File: src/rtl/reminder_sched.sv
`default_nettype none
// ============================================================================
// Module   : reminder_sched
// Purpose  : Sequencing controller for the LED reminder/light-show unit.
//            Watches the running time and the alarm setting, fires the
//            hourly chime and the alarm (alarm has priority), and owns the
//            snooze/stop policy.
// Ports    : CP                - system clock, rising edge
//            CR                - asynchronous reset, active-high
//            sec_tick          - one-cycle strobe, once per second
//            hour/min/sec_bcd  - current time, BCD
//            alarm_hour/min_bcd- alarm setting, BCD
//            alarm_en/chime_en - alarm armed / hourly chime enabled
//            snooze_key/stop_key - debounced single-cycle key pulses
//            start_light_hour  - chime trigger (high for one second)
//            start_light_alarm - alarm trigger (high for one second)
//            show_hour         - chime length in flash half-periods (2..24)
//            active_alarm      - alarm light show enable
//            snooze_active     - high while snoozing
//            snooze_cnt        - snoozes used in the current alarm event
// Revision : 1.0 - initial release
// ============================================================================
module reminder_sched #(
  parameter int SNOOZE_MIN = 5,
  parameter int ALARM_SEC  = 60,
  parameter int MAX_SNOOZE = 3
) (
  input  logic       CP,
  input  logic       CR,
  input  logic       sec_tick,
  input  logic [7:0] hour_bcd,
  input  logic [7:0] min_bcd,
  input  logic [7:0] sec_bcd,
  input  logic [7:0] alarm_hour_bcd,
  input  logic [7:0] alarm_min_bcd,
  input  logic       alarm_en,
  input  logic       chime_en,
  input  logic       snooze_key,
  input  logic       stop_key,
  output logic       start_light_hour,
  output logic       start_light_alarm,
  output logic [4:0] show_hour,
  output logic       active_alarm,
  output logic       snooze_active,
  output logic [1:0] snooze_cnt
);

  typedef enum logic [1:0] {
    S_IDLE   = 2'd0,
    S_CHIME  = 2'd1,
    S_ALARM  = 2'd2,
    S_SNOOZE = 2'd3
  } state_t;

  localparam logic [9:0] c_snooze_load = 10'(SNOOZE_MIN * 60);
  localparam logic [7:0] c_ring_load   = 8'(ALARM_SEC);
  localparam logic [1:0] c_max_snooze  = 2'(MAX_SNOOZE);

  state_t     r_state, w_state_nxt;
  logic [7:0] r_ring, w_ring_nxt;
  logic [9:0] r_snooze, w_snooze_nxt;
  logic [3:0] r_chime, w_chime_nxt;
  logic [1:0] r_cnt, w_cnt_nxt;
  logic [4:0] r_show, w_show_nxt;
  logic       r_pulse_hour, w_pulse_hour_nxt;
  logic       r_pulse_alarm, w_pulse_alarm_nxt;

  function automatic logic f_bcd_ok(input logic [7:0] b);
    return (b[7:4] <= 4'd9) && (b[3:0] <= 4'd9);
  endfunction

  // --------------------------------------------------------------------------
  // Match detection (only meaningful in a sec_tick cycle)
  // --------------------------------------------------------------------------
  logic w_time_ok, w_alarm_set_ok, w_top_of_min, w_hour_hit, w_alarm_hit;

  assign w_time_ok      = f_bcd_ok(hour_bcd) && (hour_bcd <= 8'h23) &&
                          f_bcd_ok(min_bcd) && f_bcd_ok(sec_bcd);
  assign w_alarm_set_ok = f_bcd_ok(alarm_hour_bcd) && (alarm_hour_bcd <= 8'h23) &&
                          f_bcd_ok(alarm_min_bcd);
  assign w_top_of_min   = (sec_bcd == 8'h00);
  assign w_hour_hit     = sec_tick && chime_en && w_time_ok &&
                          (min_bcd == 8'h00) && w_top_of_min;
  assign w_alarm_hit    = sec_tick && alarm_en && w_time_ok && w_alarm_set_ok &&
                          (hour_bcd == alarm_hour_bcd) &&
                          (min_bcd == alarm_min_bcd) && w_top_of_min;

  // 12-hour value of the current hour, with 0 shown as 12
  logic [4:0] w_hour_bin;
  logic [3:0] w_h12;

  assign w_hour_bin = ({1'b0, hour_bcd[7:4]} * 5'd10) + {1'b0, hour_bcd[3:0]};

  always_comb begin
    w_h12 = 4'd12;
    if (w_hour_bin >= 5'd12) begin
      w_h12 = 4'(w_hour_bin - 5'd12);
    end else begin
      w_h12 = w_hour_bin[3:0];
    end
    if (w_h12 == 4'd0) begin
      w_h12 = 4'd12;
    end
  end

  // --------------------------------------------------------------------------
  // State register
  // --------------------------------------------------------------------------
  always_ff @(posedge CP or posedge CR) begin
    if (CR) begin
      r_state       <= S_IDLE;
      r_ring        <= 8'd0;
      r_snooze      <= 10'd0;
      r_chime       <= 4'd0;
      r_cnt         <= 2'd0;
      r_show        <= 5'd0;
      r_pulse_hour  <= 1'b0;
      r_pulse_alarm <= 1'b0;
    end else begin
      r_state       <= w_state_nxt;
      r_ring        <= w_ring_nxt;
      r_snooze      <= w_snooze_nxt;
      r_chime       <= w_chime_nxt;
      r_cnt         <= w_cnt_nxt;
      r_show        <= w_show_nxt;
      r_pulse_hour  <= w_pulse_hour_nxt;
      r_pulse_alarm <= w_pulse_alarm_nxt;
    end
  end

  // --------------------------------------------------------------------------
  // Next-state logic
  // --------------------------------------------------------------------------
  always_comb begin
    w_state_nxt  = r_state;
    w_ring_nxt   = r_ring;
    w_snooze_nxt = r_snooze;
    w_chime_nxt  = r_chime;
    w_cnt_nxt    = r_cnt;
    w_show_nxt   = r_show;
    // A trigger pulse drops on the first tick after it rose, so the 1 Hz
    // sampler in the reminder unit sees it exactly once.
    w_pulse_hour_nxt  = r_pulse_hour && !sec_tick;
    w_pulse_alarm_nxt = r_pulse_alarm && !sec_tick;

    unique case (r_state)
      S_IDLE: begin
        if (w_alarm_hit) begin
          w_state_nxt       = S_ALARM;
          w_ring_nxt        = c_ring_load;
          w_cnt_nxt         = 2'd0;
          w_pulse_alarm_nxt = 1'b1;
        end else if (w_hour_hit) begin
          w_state_nxt      = S_CHIME;
          w_chime_nxt      = w_h12;
          w_show_nxt       = {w_h12, 1'b0};
          w_pulse_hour_nxt = 1'b1;
        end
      end

      S_CHIME: begin
        if (w_alarm_hit) begin
          w_state_nxt       = S_ALARM;
          w_ring_nxt        = c_ring_load;
          w_cnt_nxt         = 2'd0;
          w_pulse_alarm_nxt = 1'b1;
          w_pulse_hour_nxt  = 1'b0;
        end else if (sec_tick) begin
          if (r_chime <= 4'd1) begin
            w_chime_nxt = 4'd0;
            w_state_nxt = S_IDLE;
          end else begin
            w_chime_nxt = r_chime - 4'd1;
          end
        end
      end

      S_ALARM: begin
        // Keys outrank the tick, so a key landing on a tick never also
        // consumes a second of the new state's timer.
        if (!alarm_en) begin
          w_state_nxt = S_IDLE;
        end else if (stop_key) begin
          w_state_nxt = S_IDLE;
          w_cnt_nxt   = 2'd0;
        end else if (snooze_key && (r_cnt < c_max_snooze)) begin
          w_state_nxt  = S_SNOOZE;
          w_snooze_nxt = c_snooze_load;
          w_cnt_nxt    = r_cnt + 2'd1;
        end else if (sec_tick) begin
          if (r_ring <= 8'd1) begin
            w_ring_nxt  = 8'd0;
            w_state_nxt = S_IDLE;
            w_cnt_nxt   = 2'd0;
          end else begin
            w_ring_nxt = r_ring - 8'd1;
          end
        end
      end

      S_SNOOZE: begin
        if (stop_key || !alarm_en) begin
          w_state_nxt = S_IDLE;
          w_cnt_nxt   = 2'd0;
        end else if (sec_tick) begin
          if (r_snooze <= 10'd1) begin
            w_snooze_nxt      = 10'd0;
            w_state_nxt       = S_ALARM;
            w_ring_nxt        = c_ring_load;
            w_pulse_alarm_nxt = 1'b1;
          end else begin
            w_snooze_nxt = r_snooze - 10'd1;
          end
        end
      end

      default: begin
        w_state_nxt = S_IDLE;
      end
    endcase
  end

  assign start_light_hour  = r_pulse_hour;
  assign start_light_alarm = r_pulse_alarm;
  assign show_hour         = r_show;
  assign active_alarm      = (r_state == S_ALARM);
  assign snooze_active     = (r_state == S_SNOOZE);
  assign snooze_cnt        = r_cnt;

endmodule
`default_nettype wire

File: config.mk
export PLATFORM = asap7
export DESIGN_NAME = reminder_sched
export DESIGN_NICKNAME = d
export VERILOG_FILES = /design/src/rtl/reminder_sched.sv
export SDC_FILE = /design/constraint.sdc
export NUM_CORES = 1
export LEC_CHECK = 0
export BUFFER_PORTS_ARGS = -buffer_cell BUFx2_ASAP7_75t_R
export CORE_MARGIN = 1.5
export CORE_UTILIZATION = 57
export CORNER = BC
export CTS_CLUSTER_SIZE = 28
export DETAILED_ROUTE_END_ITERATION = 10
export PLACE_DENSITY_LB_ADDON = 0.12
export SYNTH_ARGS = -nofsm -noshare
export SYNTH_HDL_FRONTEND = slang
export SYNTH_SLANG_ARGS = --single-unit
File: constraint.sdc
# times in ps, capacitances in fF
create_clock -name CP -period 314 [get_ports CP]
set_input_delay 62.8 -clock CP [delete_from_list [all_inputs] [get_ports CP]]
set_output_delay 62.8 -clock CP [all_outputs]
set_load 5 [all_outputs]
Word-level counts from Yosys, hierarchy flattened
Cells that the tools add are included.
{"block": "word_totals", "elab_cells": 154, "input_bits": 47, "reg_bits": 32}
{"block": "classes", "addsub": 6, "mux": 54, "n_eq_ne": 28, "n_lt_le_gt_ge": 17, "bitwise": 1, "n_mul": 1, "n_reduce_logical": 39}
{"cell": "two-way mux 8 bit", "count": 9}
{"cell": "two-way mux 10 bit", "count": 6}
{"cell": "<= comparator 4 bit, second input constant", "count": 10}
{"cell": "two-way mux 2 bit", "count": 18}
{"cell": "two-way mux 4 bit", "count": 7}
{"cell": "one-hot mux 8 bit (3 select lines)", "count": 1}
{"cell": "logical AND 1 bit", "count": 23}
{"cell": "inequality test 2 bit, second input constant", "count": 10}
{"cell": "one-hot mux 10 bit (2 select lines)", "count": 1}
{"cell": "== test 8 bit", "count": 2}
{"cell": "<= comparator 8 x 6 -> 1 bit, second input constant", "count": 2}
{"cell": "logical NOT 8 bit", "count": 2}
{"cell": "<= comparator 10 x 1 -> 1 bit, second input constant", "count": 1}
{"cell": "AND reduction 5 bit", "count": 2}
{"cell": "subtractor 10 x 1 -> 10 bit, second input constant", "count": 1}
{"cell": "inequality test 3 bit, second input constant", "count": 3}
{"cell": "<= comparator 8 x 1 -> 1 bit, second input constant", "count": 1}
{"cell": "inequality test 2 x 1 -> 1 bit, second input constant", "count": 4}
{"cell": "one-hot mux 2 bit (4 select lines)", "count": 1}
{"cell": "one-hot mux 4 bit (2 select lines)", "count": 1}
{"cell": "AND reduction 8 bit", "count": 1}
{"cell": "subtractor 8 x 1 -> 8 bit, second input constant", "count": 1}
{"cell": "two-way mux 1 bit", "count": 7}
{"cell": "AND reduction 7 bit", "count": 1}
{"cell": "other kinds (27)", "count": 31}

Logic depth before layout (Yosys ltp)
Gate-level depths: netlist of run 1.
{"block": "depth", "word_depth": 12, "depth_mapped": 11, "depth_no_buf": 10}

Least setup slack after synthesis of run 1
OpenSTA, ideal clock, no wires.
{"block": "synth_path", "path_kind": "input port to flip-flop", "start": "input hour_bcd[4]", "end": "register r_chime[2]", "setup_time_ps": 15.3, "path_stages": 11, "path_slack_ps": 26.7, "required_time_ps": 298.7, "n_path_buf": 1, "arrival_time_ps": 272.0, "path_cell_list": "BUFx3 NAND2x1 FAx1 INVx1 FAx1 INVx1 AND3x1 OAI21x1 AND3x1 AO32x1 OAI21x1"}
{"block": "synth_via", "elab_chain_cells": 12, "elab_cells_between_ends": 29, "classes_between": "add/sub (2); mul (1); order compare (3); eq/ne (4); mux (5); reduce/logical (14)"}
{"item": "start: declaration", "line": "31", "source": "input logic [7:0] hour_bcd,"}
{"item": "branches (longest 12 deep; another with adder 5 x 4 -> 5 bit)"}
{"item": "end signal: assignment", "line": "123", "source": "r_chime <= w_chime_nxt;"}
{"item": "end: declaration", "line": "62", "source": "logic [3:0] r_chime, w_chime_nxt;"}
Parallel ways; which one is timed is not known. The select of a mux whose other input is x is not followed.
A chain may end at the register's enable or synchronous reset.

Worst setup path after layout of run 1
{"block": "layout_path", "start": "register r_state[1]", "end": "output active_alarm"}
{"block": "layout_via", "elab_chain_cells": 1}
{"item": "start: declaration", "line": "59", "source": "state_t r_state, w_state_nxt;"}
{"item": "start signal: assignment", "line": "120", "source": "r_state <= w_state_nxt;"}
{"item": "== test 2 bit", "line": "226", "source": "assign active_alarm = (r_state == S_ALARM);"}
{"item": "end: declaration", "line": "43", "source": "output logic active_alarm,"}
No other way between the ends.

==> metrics.txt, run 1 <==
Synth area leader=DFFASRHQNx1; Req. time, crit path=between 200 and 300 ps; Mapped Area=between 30 and 40 um^2; final setup TNS=0 ps; die width=11.3 um; area of the core=between 60 and 70 um^2; Crit-path slowest cell=DFFASRHQNx1; Comb pwr share=0.369; most common cell in the netlist=INVx1; Int Pwr=0.315 mW; Avg Cell Area, Syn=0.128 um^2; RR Endpoint=r_ring[3]; drt initial violations=between 60 and 70; largest stage delay on the critical path=approximately 68 ps; vias per cell=6.81; DP HPWL=just under 700 um; FF-to-FF setup slack=around 92 ps; Final min period=~270 ps; Sw Share=0.330; drt wl/cell=1.76 um; clk slew on worst S/H paths=22 ps; sequential share of the synthesized area=0.306; fmax=~3.7 GHz; worst skew pair latency=about 38 ps; cts repair resizes=0; Max rail drop VDD=0.00296 V; asr flop ratio synth=1.00; r2r worst-path depth=6; most frequent cells after synthesis=INVx1 (40), DFFASRHQNx1 (32), AO21x1 (31), OA21x2 (23), AND3x1 (21); DIE HEIGHT=~11 um; Mapped Cells=~300; ys flop type=DFFASRHQNx1; total number of vias=3,133; CTS Hold Bufs=0; initial core utilization=0.588; first-pass GRT wire length=between 1 and 1.5 mm; hold_ws=37.0 ps; CP Data Arrival Time=approximately 200 ps; Least-Margin Pin Slew=about 200 ps; GR Overflow Total=0; number of iterations in the first detailed-routing pass=3; Max FO, Critical Path=10; reg2reg start=r_snooze[5]; Detailed Route WL=~810 um; most used cell, CP=INVx1; register bit count reported by yosys=32; CTS tree=done; Slew HR=0.384; Setup Buffers After CTS=0; CTS Buffer Depth=2; area grow syn2layout=19.8%; Clk pwr share=0.279; DRC=0; Max-Cap Viols=0; Final Max Slew Viols=0; Die ar.=between 100 and 150 um^2; fin crit share=0.855; PortBufs=56; vias in the first global route=a little under 3,000; # IOs=slightly below 60; Final Hold Fails=0; Worst Hold Class=reg2reg; Final Util=0.704; pin count of the biggest net entering global routing=33; Routed Antenna Nets=0; RSZ-0062 raised after global routing=no; family with the most delay on the worst path=buffers and inverters; Pleak=~27 nW; global placement routability congestion=0.568; GRT Overall Usage=0.0800; synth warn=1; startpoint types=register; num rows=30; CTS Root Cell=BUFx2; Buf+Inv Stages, Crit Path=3; WS Path Type=reg2out; Critical Path Sink=active_alarm; diodes inserted=0; share of layout cells above drive strength 1=0.355; status=finished clean; endpoints failing setup=0; Yosys top cell area share=0.306; synth top area cells=DFFASRHQNx1 (31%), AO21x1 (6.8%), XOR2x2 (6.5%), OA21x2 (5.9%), AND3x1 (4.6%); H-tree depth=2; clk sink count=32; Netlist cell types=39; Final Non-Filler Cells=460; total CTS buffers=5; crit end category=primary output; Sw Pwr=between 0.15 and 0.2 mW; power per cell area=9900 nW/um^2; Max Clock Skew=a little over 4 ps; CP Cell Sequence=INVx1 -> NAND2x1 -> INVx1 -> BUFx2; sequential share of power=0.352; Stages on worst setup path=4; CP startpoint=r_state[1]; Placed Instances=around 450; nets=between 400 and 500
-- power groups by stage --
stage,clock network (mW),registers (mW),logic (mW)
floorplan,0,0.164,0.143
global placement,0,0.169,0.171
detailed placement,0,0.169,0.173
CTS,0.133,0.165,0.173
global route,0.137,0.167,0.181
finish,0.131,0.165,0.173
-- cells in the final DEF, fill, tap and decap left out, types with 2 or more instances in the layout --
cell type,n
AO22x2,2
OA21x2,23
XNOR2x2,7
NAND2x1,10
BUFx2,61
NOR3x1,3
INVx1,40
OAI21x1,12
AOI21x1,8
OR2x2,6
AO22x1,2
AO21x1,31
AOI22x1,4
BUFx12,2
XOR2x2,16
AND3x1,21
OA31x2,3
FAx1,2
AO221x1,2
NOR2x1,12
OR5x1,3
AND2x2,12
OR3x1,18
OR4x1,14
AND4x1,6
BUFx3,3
DFFASRHQNx1,32
TIEHIx1,32
AO32x1,2
-- state kept, by name (all words and copies together), names as in the netlist --
| name | count |
|---|---|
| start_light_alarm | 1 |
| r_snooze | 10 |
| r_state | 2 |
| r_ring | 8 |
| snooze_cnt | 2 |
| start_light_hour | 1 |
| r_chime | 4 |
| show_hour | 4 |
-- routing by layer --
metal / routed length [um] / GRT usage / up-vias
M1: - / - / 1234
M2: 298 / 0.177 / 1677
M3: 384 / 0.158 / 201
M4: 110 / 0.0396 / 21
M5: 16 / 0.0152 / 0
M6: 0 / 0 / 0
M7: 0 / 0 / -
-- worst min path at each step --
stage / from / end / depth (start not counted)
after floorplan: r_ring[7] / r_ring[7] / 1
after global placement: r_ring[7] / r_ring[7] / 1
after detailed placement: r_ring[7] / r_ring[7] / 1
after CTS: sec_tick / start_light_hour / 2
after global routing: sec_tick / start_light_hour / 2
final: r_ring[7] / r_ring[7] / 1
-- kinds of logic (layout without fill, tap and decap cells) --
group / count (synthesis) / in the layout / share of synthesized area
adders and majority gates: 2 / 2 / 0.0103
other: 2 / 33 / 0.00221
AOI/OAI and AO/OA: 94 / 94 / 0.268
and+or+nand+nor: 109 / 109 / 0.260
xor gates and xnor gates: 23 / 23 / 0.0932
buffers and inverters: 47 / 107 / 0.0596
DFF: 32 / 32 / 0.306
-- final cells by class --
| cell class | count | area, um^2 |
|---|---|---|
| tap | 60 | 1.75 |
| sequential | 32 | 12.1 |
| tie | 33 | 1.44 |
| timing repair buffer | 59 | 4.34 |
| inverter | 40 | 1.75 |
| multi-input combinational | 228 | 25.0 |
| clock buffer | 8 | 1.01 |
| fill | 390 | 19.9 |
-- through the flow --
stage	area, um^2	setup slack, ps	power, mW
final	47.4	45.4	0.470
after global routing	47.4	36.2	0.485
after CTS	47.4	46.4	0.471
after detailed placement	46.4	34.2	0.342
after global placement	46.4	38.3	0.340
after floorplan	41.0	26.7	0.306
No activity file was read; power rests on OpenSTA's default activity.
==> run 2, diff against run 1 <==
--- a/config.mk
+++ b/config.mk
@@ -11,7 +11,8 @@
 export CORNER = BC
 export CTS_CLUSTER_SIZE = 28
 export DETAILED_ROUTE_END_ITERATION = 10
-export PLACE_DENSITY_LB_ADDON = 0.12
+export PLACE_DENSITY = 0.83
+export SETUP_SLACK_MARGIN = 20.0
 export SYNTH_ARGS = -nofsm -noshare
 export SYNTH_HDL_FRONTEND = slang
 export SYNTH_SLANG_ARGS = --single-unit
==> run 2 against run 1 <==
Clock power fell by 18%. Register-to-register slack got worse by 24 ps. Design area fell by 0.65%. Non-clock buffer count fell by 1. Sequential share of layout area rose by 0.17 points. Critical path type unchanged. Critical endpoint unchanged. Largest cell class unchanged.
==> metrics.txt, run 2 (synthesized netlist as in run 1, its figures left out) <==
cts repair resizes=0; Detailed Route WL=roughly 810 um; PortBufs=56; Die ar.=128 um^2; Largest Register=r_snooze; largest registers=r_snooze: 10 flops, r_ring: 8 flops; area grow syn2layout=19.0%; Max rail drop VDD=0.00240 V; max reg flops=10; CTS tree=done; endpoints failing setup=0; CTS Root Cell=BUFx2; worst skew pair latency=between 30 and 40 ps; commonest non-fill, non-tap cell in the layout=BUFx2; Req. time, crit path=between 200 and 300 ps; GR Overflow Total=0; Setup Buffers After CTS=0; share of layout cells above drive strength 1=0.353; DIE HEIGHT=11.3 um; power per cell area=9460 nW/um^2; Final Max Slew Viols=0; nets=447; Least-Margin Pin Slew=around 200 ps; Tot Pwr=roughly 0.45 mW; crit end category=primary output; drt wl/cell=1.77 um; Worst Hold Class=in2reg; CP Data Arrival Time=207 ps; fmax=3.70 GHz; Crit-path slowest cell=DFFASRHQNx1; total CTS buffers=5; family with the most delay on the worst path=buffers and inverters; fin crit share=0.860; CTS Buffer Depth=2; CP Cell Sequence=INVx1 -> NAND2x1 -> INVx1 -> BUFx2; Routed Antenna Nets=0; WS Path Type=reg2out; die width=around 11 um; status=finished clean; global placement routability congestion=between 0.5 and 0.6; pin count of the biggest net entering global routing=33; startpoint types=register; first-pass GRT wire length=1.34 mm; Buf+Inv Stages, Crit Path=3; DP HPWL=673 um; vias per cell=~6.9; Max FO, Critical Path=10; GRT Overall Usage=0.0790; diodes inserted=0; Max Clock Skew=approximately 4.5 ps; most used cell, CP=INVx1; Max-Cap Viols=0; final setup TNS=0 ps; DRC=0; vias in the first global route=between 3,000 and 4,000; Pleak=~27 nW; # IOs=58; total number of vias=between 3,000 and 4,000; CTS Hold Bufs=0; clk slew on worst S/H paths=between 20 and 25 ps; commonest non-fill, non-tap cells in the layout=BUFx2 (61), INVx1 (40), DFFASRHQNx1 (32), TIEHIx1 (32), AO21x1 (31); num rows=30; largest stage delay on the critical path=between 60 and 70 ps; Final Hold Fails=0; Slew HR=0.384; number of iterations in the first detailed-routing pass=4; H-tree depth=2; Final min period=~270 ps; drt initial violations=71; area of the core=just under 70 um^2; clk sink count=32; RSZ-0062 raised after global routing=no; initial core utilization=0.588
[run 2: changes by cell type in the layout (fill, tap and decap cells not counted)]
cell / before / now
INVx3: 0 / 1
BUFx12: 2 / 0
BUFx3: 3 / 2
BUFx8: 1 / 2
[run 2: layer usage]
metal	routed length (um)	track usage	up-vias	share of wire
M1	-	-	1232	-
M2	281	0.167	1700	0.35
M3	392	0.162	217	0.48
M4	92	0.0313	34	0.11
M5	47	0.0241	0	0.058
M6	0	0	0	0
M7	0	0	-	0
[run 2: worst paths after layout]
kind                            slack, ps  depth (start not counted)          endpoint        startpoint
min in group asynchronous              70                          2         r_ring[5]                CR
worst max register to register         68                          6         r_ring[6]        r_state[0]
worst max-delay path                   44                          4      active_alarm        r_state[1]
worst min register to register         38                          1  start_light_hour  start_light_hour
worst min-delay path                   37                          2  start_light_hour          sec_tick
max in group asynchronous             210                          2       r_snooze[2]                CR
[run 2: power breakdown]
part / internal, mW / leakage [nW] / switching, mW
Combinational: 0.0937 / 22.8 / 0.0784
Clock: 0.0517 / 0.571 / 0.0558
Sequential: 0.141 / 3.68 / 0.0248
Total: 0.287 / 27.1 / 0.159
[run 2: metrics by stage]
stage | hold WS (ps) | setup WS, ps | utilization | cell area [um^2] | instances
finish | 37.0 | 43.9 | 0.700 | 47.1 | 459
global route | 36.3 | 38.3 | 0.700 | 47.1 | 459
CTS | 36.5 | 45.4 | 0.700 | 47.1 | 459
detailed placement | 38.0 | 36.0 | 0.688 | 46.3 | 451
global placement | 36.7 | 38.6 | 0.688 | 46.3 | 451
floorplan | 34.9 | 26.7 | - | 41.0 | 340
[run 2: cell type report]
type                    count  area [um^2]
tie cells                  33         1.44
fillers                   358         20.2
clock buffers               7        0.714
multi-input cells         228         25.0
repair buffers             58         4.26
clock inverters             1       0.0729
flip-flops and latches     32         12.1
well taps                  60         1.75
inverters                  40         1.75
==> run 3, diff against run 2 <==
==> constraint.sdc (replaced) <==
# times in ps, capacitances in fF
create_clock -name CP -period 285 [get_ports CP]
set_input_delay 57 -clock CP [delete_from_list [all_inputs] [get_ports CP]]
set_output_delay 57 -clock CP [all_outputs]
set_load 5 [all_outputs]
==> run 3 against run 2 <==
Core utilization grew 1.2 points. Critical path depth grew 1. Non-clock buffer count grew 10. Sequential power grew 10%. Global-route usage grew 0.056 points. Via count grew 0.22%. Hold slack lost 4.9 ps. Critical endpoint unchanged. Final cell count grew 2.2%. Combinational power grew 14%. Clock power is essentially flat. Setup slack lost 1.6 ps.
==> metrics.txt, run 3 (synthesized netlist as in run 1, its figures left out) <==
r2r worst-path depth=6; CTS tree=done; number of iterations in the first detailed-routing pass=3; Worst Hold Depth=2; vias per cell=between 6 and 7; DRC=0; wire length on M4=a little over 100 um; vias in the first global route=about 3,100; pin count of the biggest net entering global routing=21; Die ar.=between 100 and 150 um^2; Final Hold Fails=0; drt wl/cell=1.76 um; worst skew pair latency=38 ps; Least-Margin Pin Slew=121 ps; Placed Instances=around 460; Final Non-Filler Cells=~470; Worst Hold Class=in2reg; GRT Overall Usage=0.0795; Final Util=0.712; Detailed Route WL=around 830 um; RSZ-0062 raised after global routing=no; reg2reg start=r_state[0]; clk slew on worst S/H paths=21 ps; area of the core=67.4 um^2; Comb pwr share=0.404; CTS Buffer Depth=2; Max-Cap Viols=0; Routed Antenna Nets=0; Int Pwr=0.312 mW; Max Clock Skew=between 4 and 5 ps; num rows=30; fmax=slightly above 4 GHz; global placement routability congestion=about 0.56; Req. time, crit path=about 230 ps; CP Data Arrival Time=between 150 and 200 ps; power per cell area=about 10,000 nW/um^2; first-pass GRT wire length=between 1 and 1.5 mm; DIE HEIGHT=between 10 and 15 um; fin crit share=0.852; total CTS buffers=5; Final min period=243 ps; hold_ws=32.1 ps; Clk pwr share=0.217; Sw Pwr=about 0.17 mW; Max FO, Critical Path=8; diodes inserted=0; DP HPWL=680 um; Hold EP=start_light_hour; share of layout cells above drive strength 1=0.372; drt initial violations=97; commonest non-fill, non-tap cells in the layout=BUFx2 (63), INVx1 (40), DFFASRHQNx1 (32), TIEHIx1 (32), AO21x1 (31); area grow syn2layout=21.1%; max reg flops=10; clk sink count=32; startpoint types=register; initial core utilization=0.588; # IOs=between 50 and 60; Sw Share=0.356; die width=11.3 um; post-route cell area=48.0 um^2; Pleak=about 28 nW; largest registers=r_snooze: 10 flops, r_ring: 8 flops; WS Path Type=reg2out; FF-to-FF setup slack=63 ps; M2 WL=around 290 um; M3 wire length=between 300 and 400 um; nets=between 400 and 500; Final Max Slew Viols=0; RR Endpoint=r_snooze[6]; total number of vias=3,190; hold wc startpoint=sec_tick; GR Overflow Total=0; PortBufs=56; register area=roughly 12 um^2; endpoints failing setup=0; # fillers=366; CTS Root Cell=BUFx2; commonest non-fill, non-tap cell in the layout=BUFx2; status=finished clean; Largest Register=r_snooze; crit end category=primary output; Max rail drop VDD=0.00243 V; Tot Pwr=~0.48 mW; Slew HR=0.622; Placed Area=approximately 47 um^2; sequential share of power=0.378; Multi-input gate area=about 25 um^2; H-tree depth=2
run 3: changes by cell type in the layout (fill, tap and decap cells not counted):
cell,change
BUFx2,+2
BUFx3,+10
BUFx8,-1
INVx3,-1
NAND2x1,-1
NAND2x2,+1
run 3: power groups by stage:
stage,registers (mW),clock network (mW),logic [mW]
finish,0.183,0.105,0.196
global route,0.185,0.111,0.204
CTS,0.183,0.106,0.192
detailed placement,0.187,0,0.191
global placement,0.186,0,0.188
floorplan,0.180,0,0.158
run 3: routing by layer:
layer / track usage / share of wire / up-vias
M2: 0.167 / 0.35 / 1706
M5: 0.0281 / 0.059 / 0
M3: 0.159 / 0.47 / 193
M1: - / - / 1252
M6: 0 / 0 / 0
M7: 0 / 0 / -
M4: 0.0332 / 0.12 / 39
run 3: worst max path at each step:
stage,startpoint,end,slack [ps]
after global routing,r_state[1],active_alarm,35
after CTS,r_state[1],active_alarm,22
final,r_state[1],active_alarm,42
after global placement,hour_bcd[4],r_chime[2],-9
after detailed placement,hour_bcd[4],r_chime[2],-14
after floorplan,hour_bcd[4],r_chime[2],12
run 3: area by class of cell:
cell class	count	share of cell area
Tap cell	60	0.0365
Sequential cell	32	0.253
Inverter	40	0.0365
Tie cell	33	0.0301
Clock buffer	8	0.0143
Multi-Input combinational cell	228	0.523
Timing Repair Buffer	68	0.107
run 3: what timing repair did:
action | 4_1_cts | 5_1_grt
gates resized for setup | 0 | 0
hold endpoints to repair | 0 | 0
hold buffers | 0 | 0
setup endpoints to repair | 0 | 2
setup buffers | 0 | 5
run 3: metrics by stage:
step           setup TNS [ps]  setup slack [ps]
2_1_floorplan               0              11.7
3_3_place_gp            -8.99             -8.99
3_5_place_dp            -17.8             -13.6
4_1_cts                     0              22.0
5_1_grt                     0              34.9
6_report                    0              42.3
run 3: critical path, stage by stage (launching register included):
cell         delay [ps]
DFFASRHQNx1          41
BUFx3                19
INVx1                16
NAND2x1              24
INVx1                21
BUFx2                25
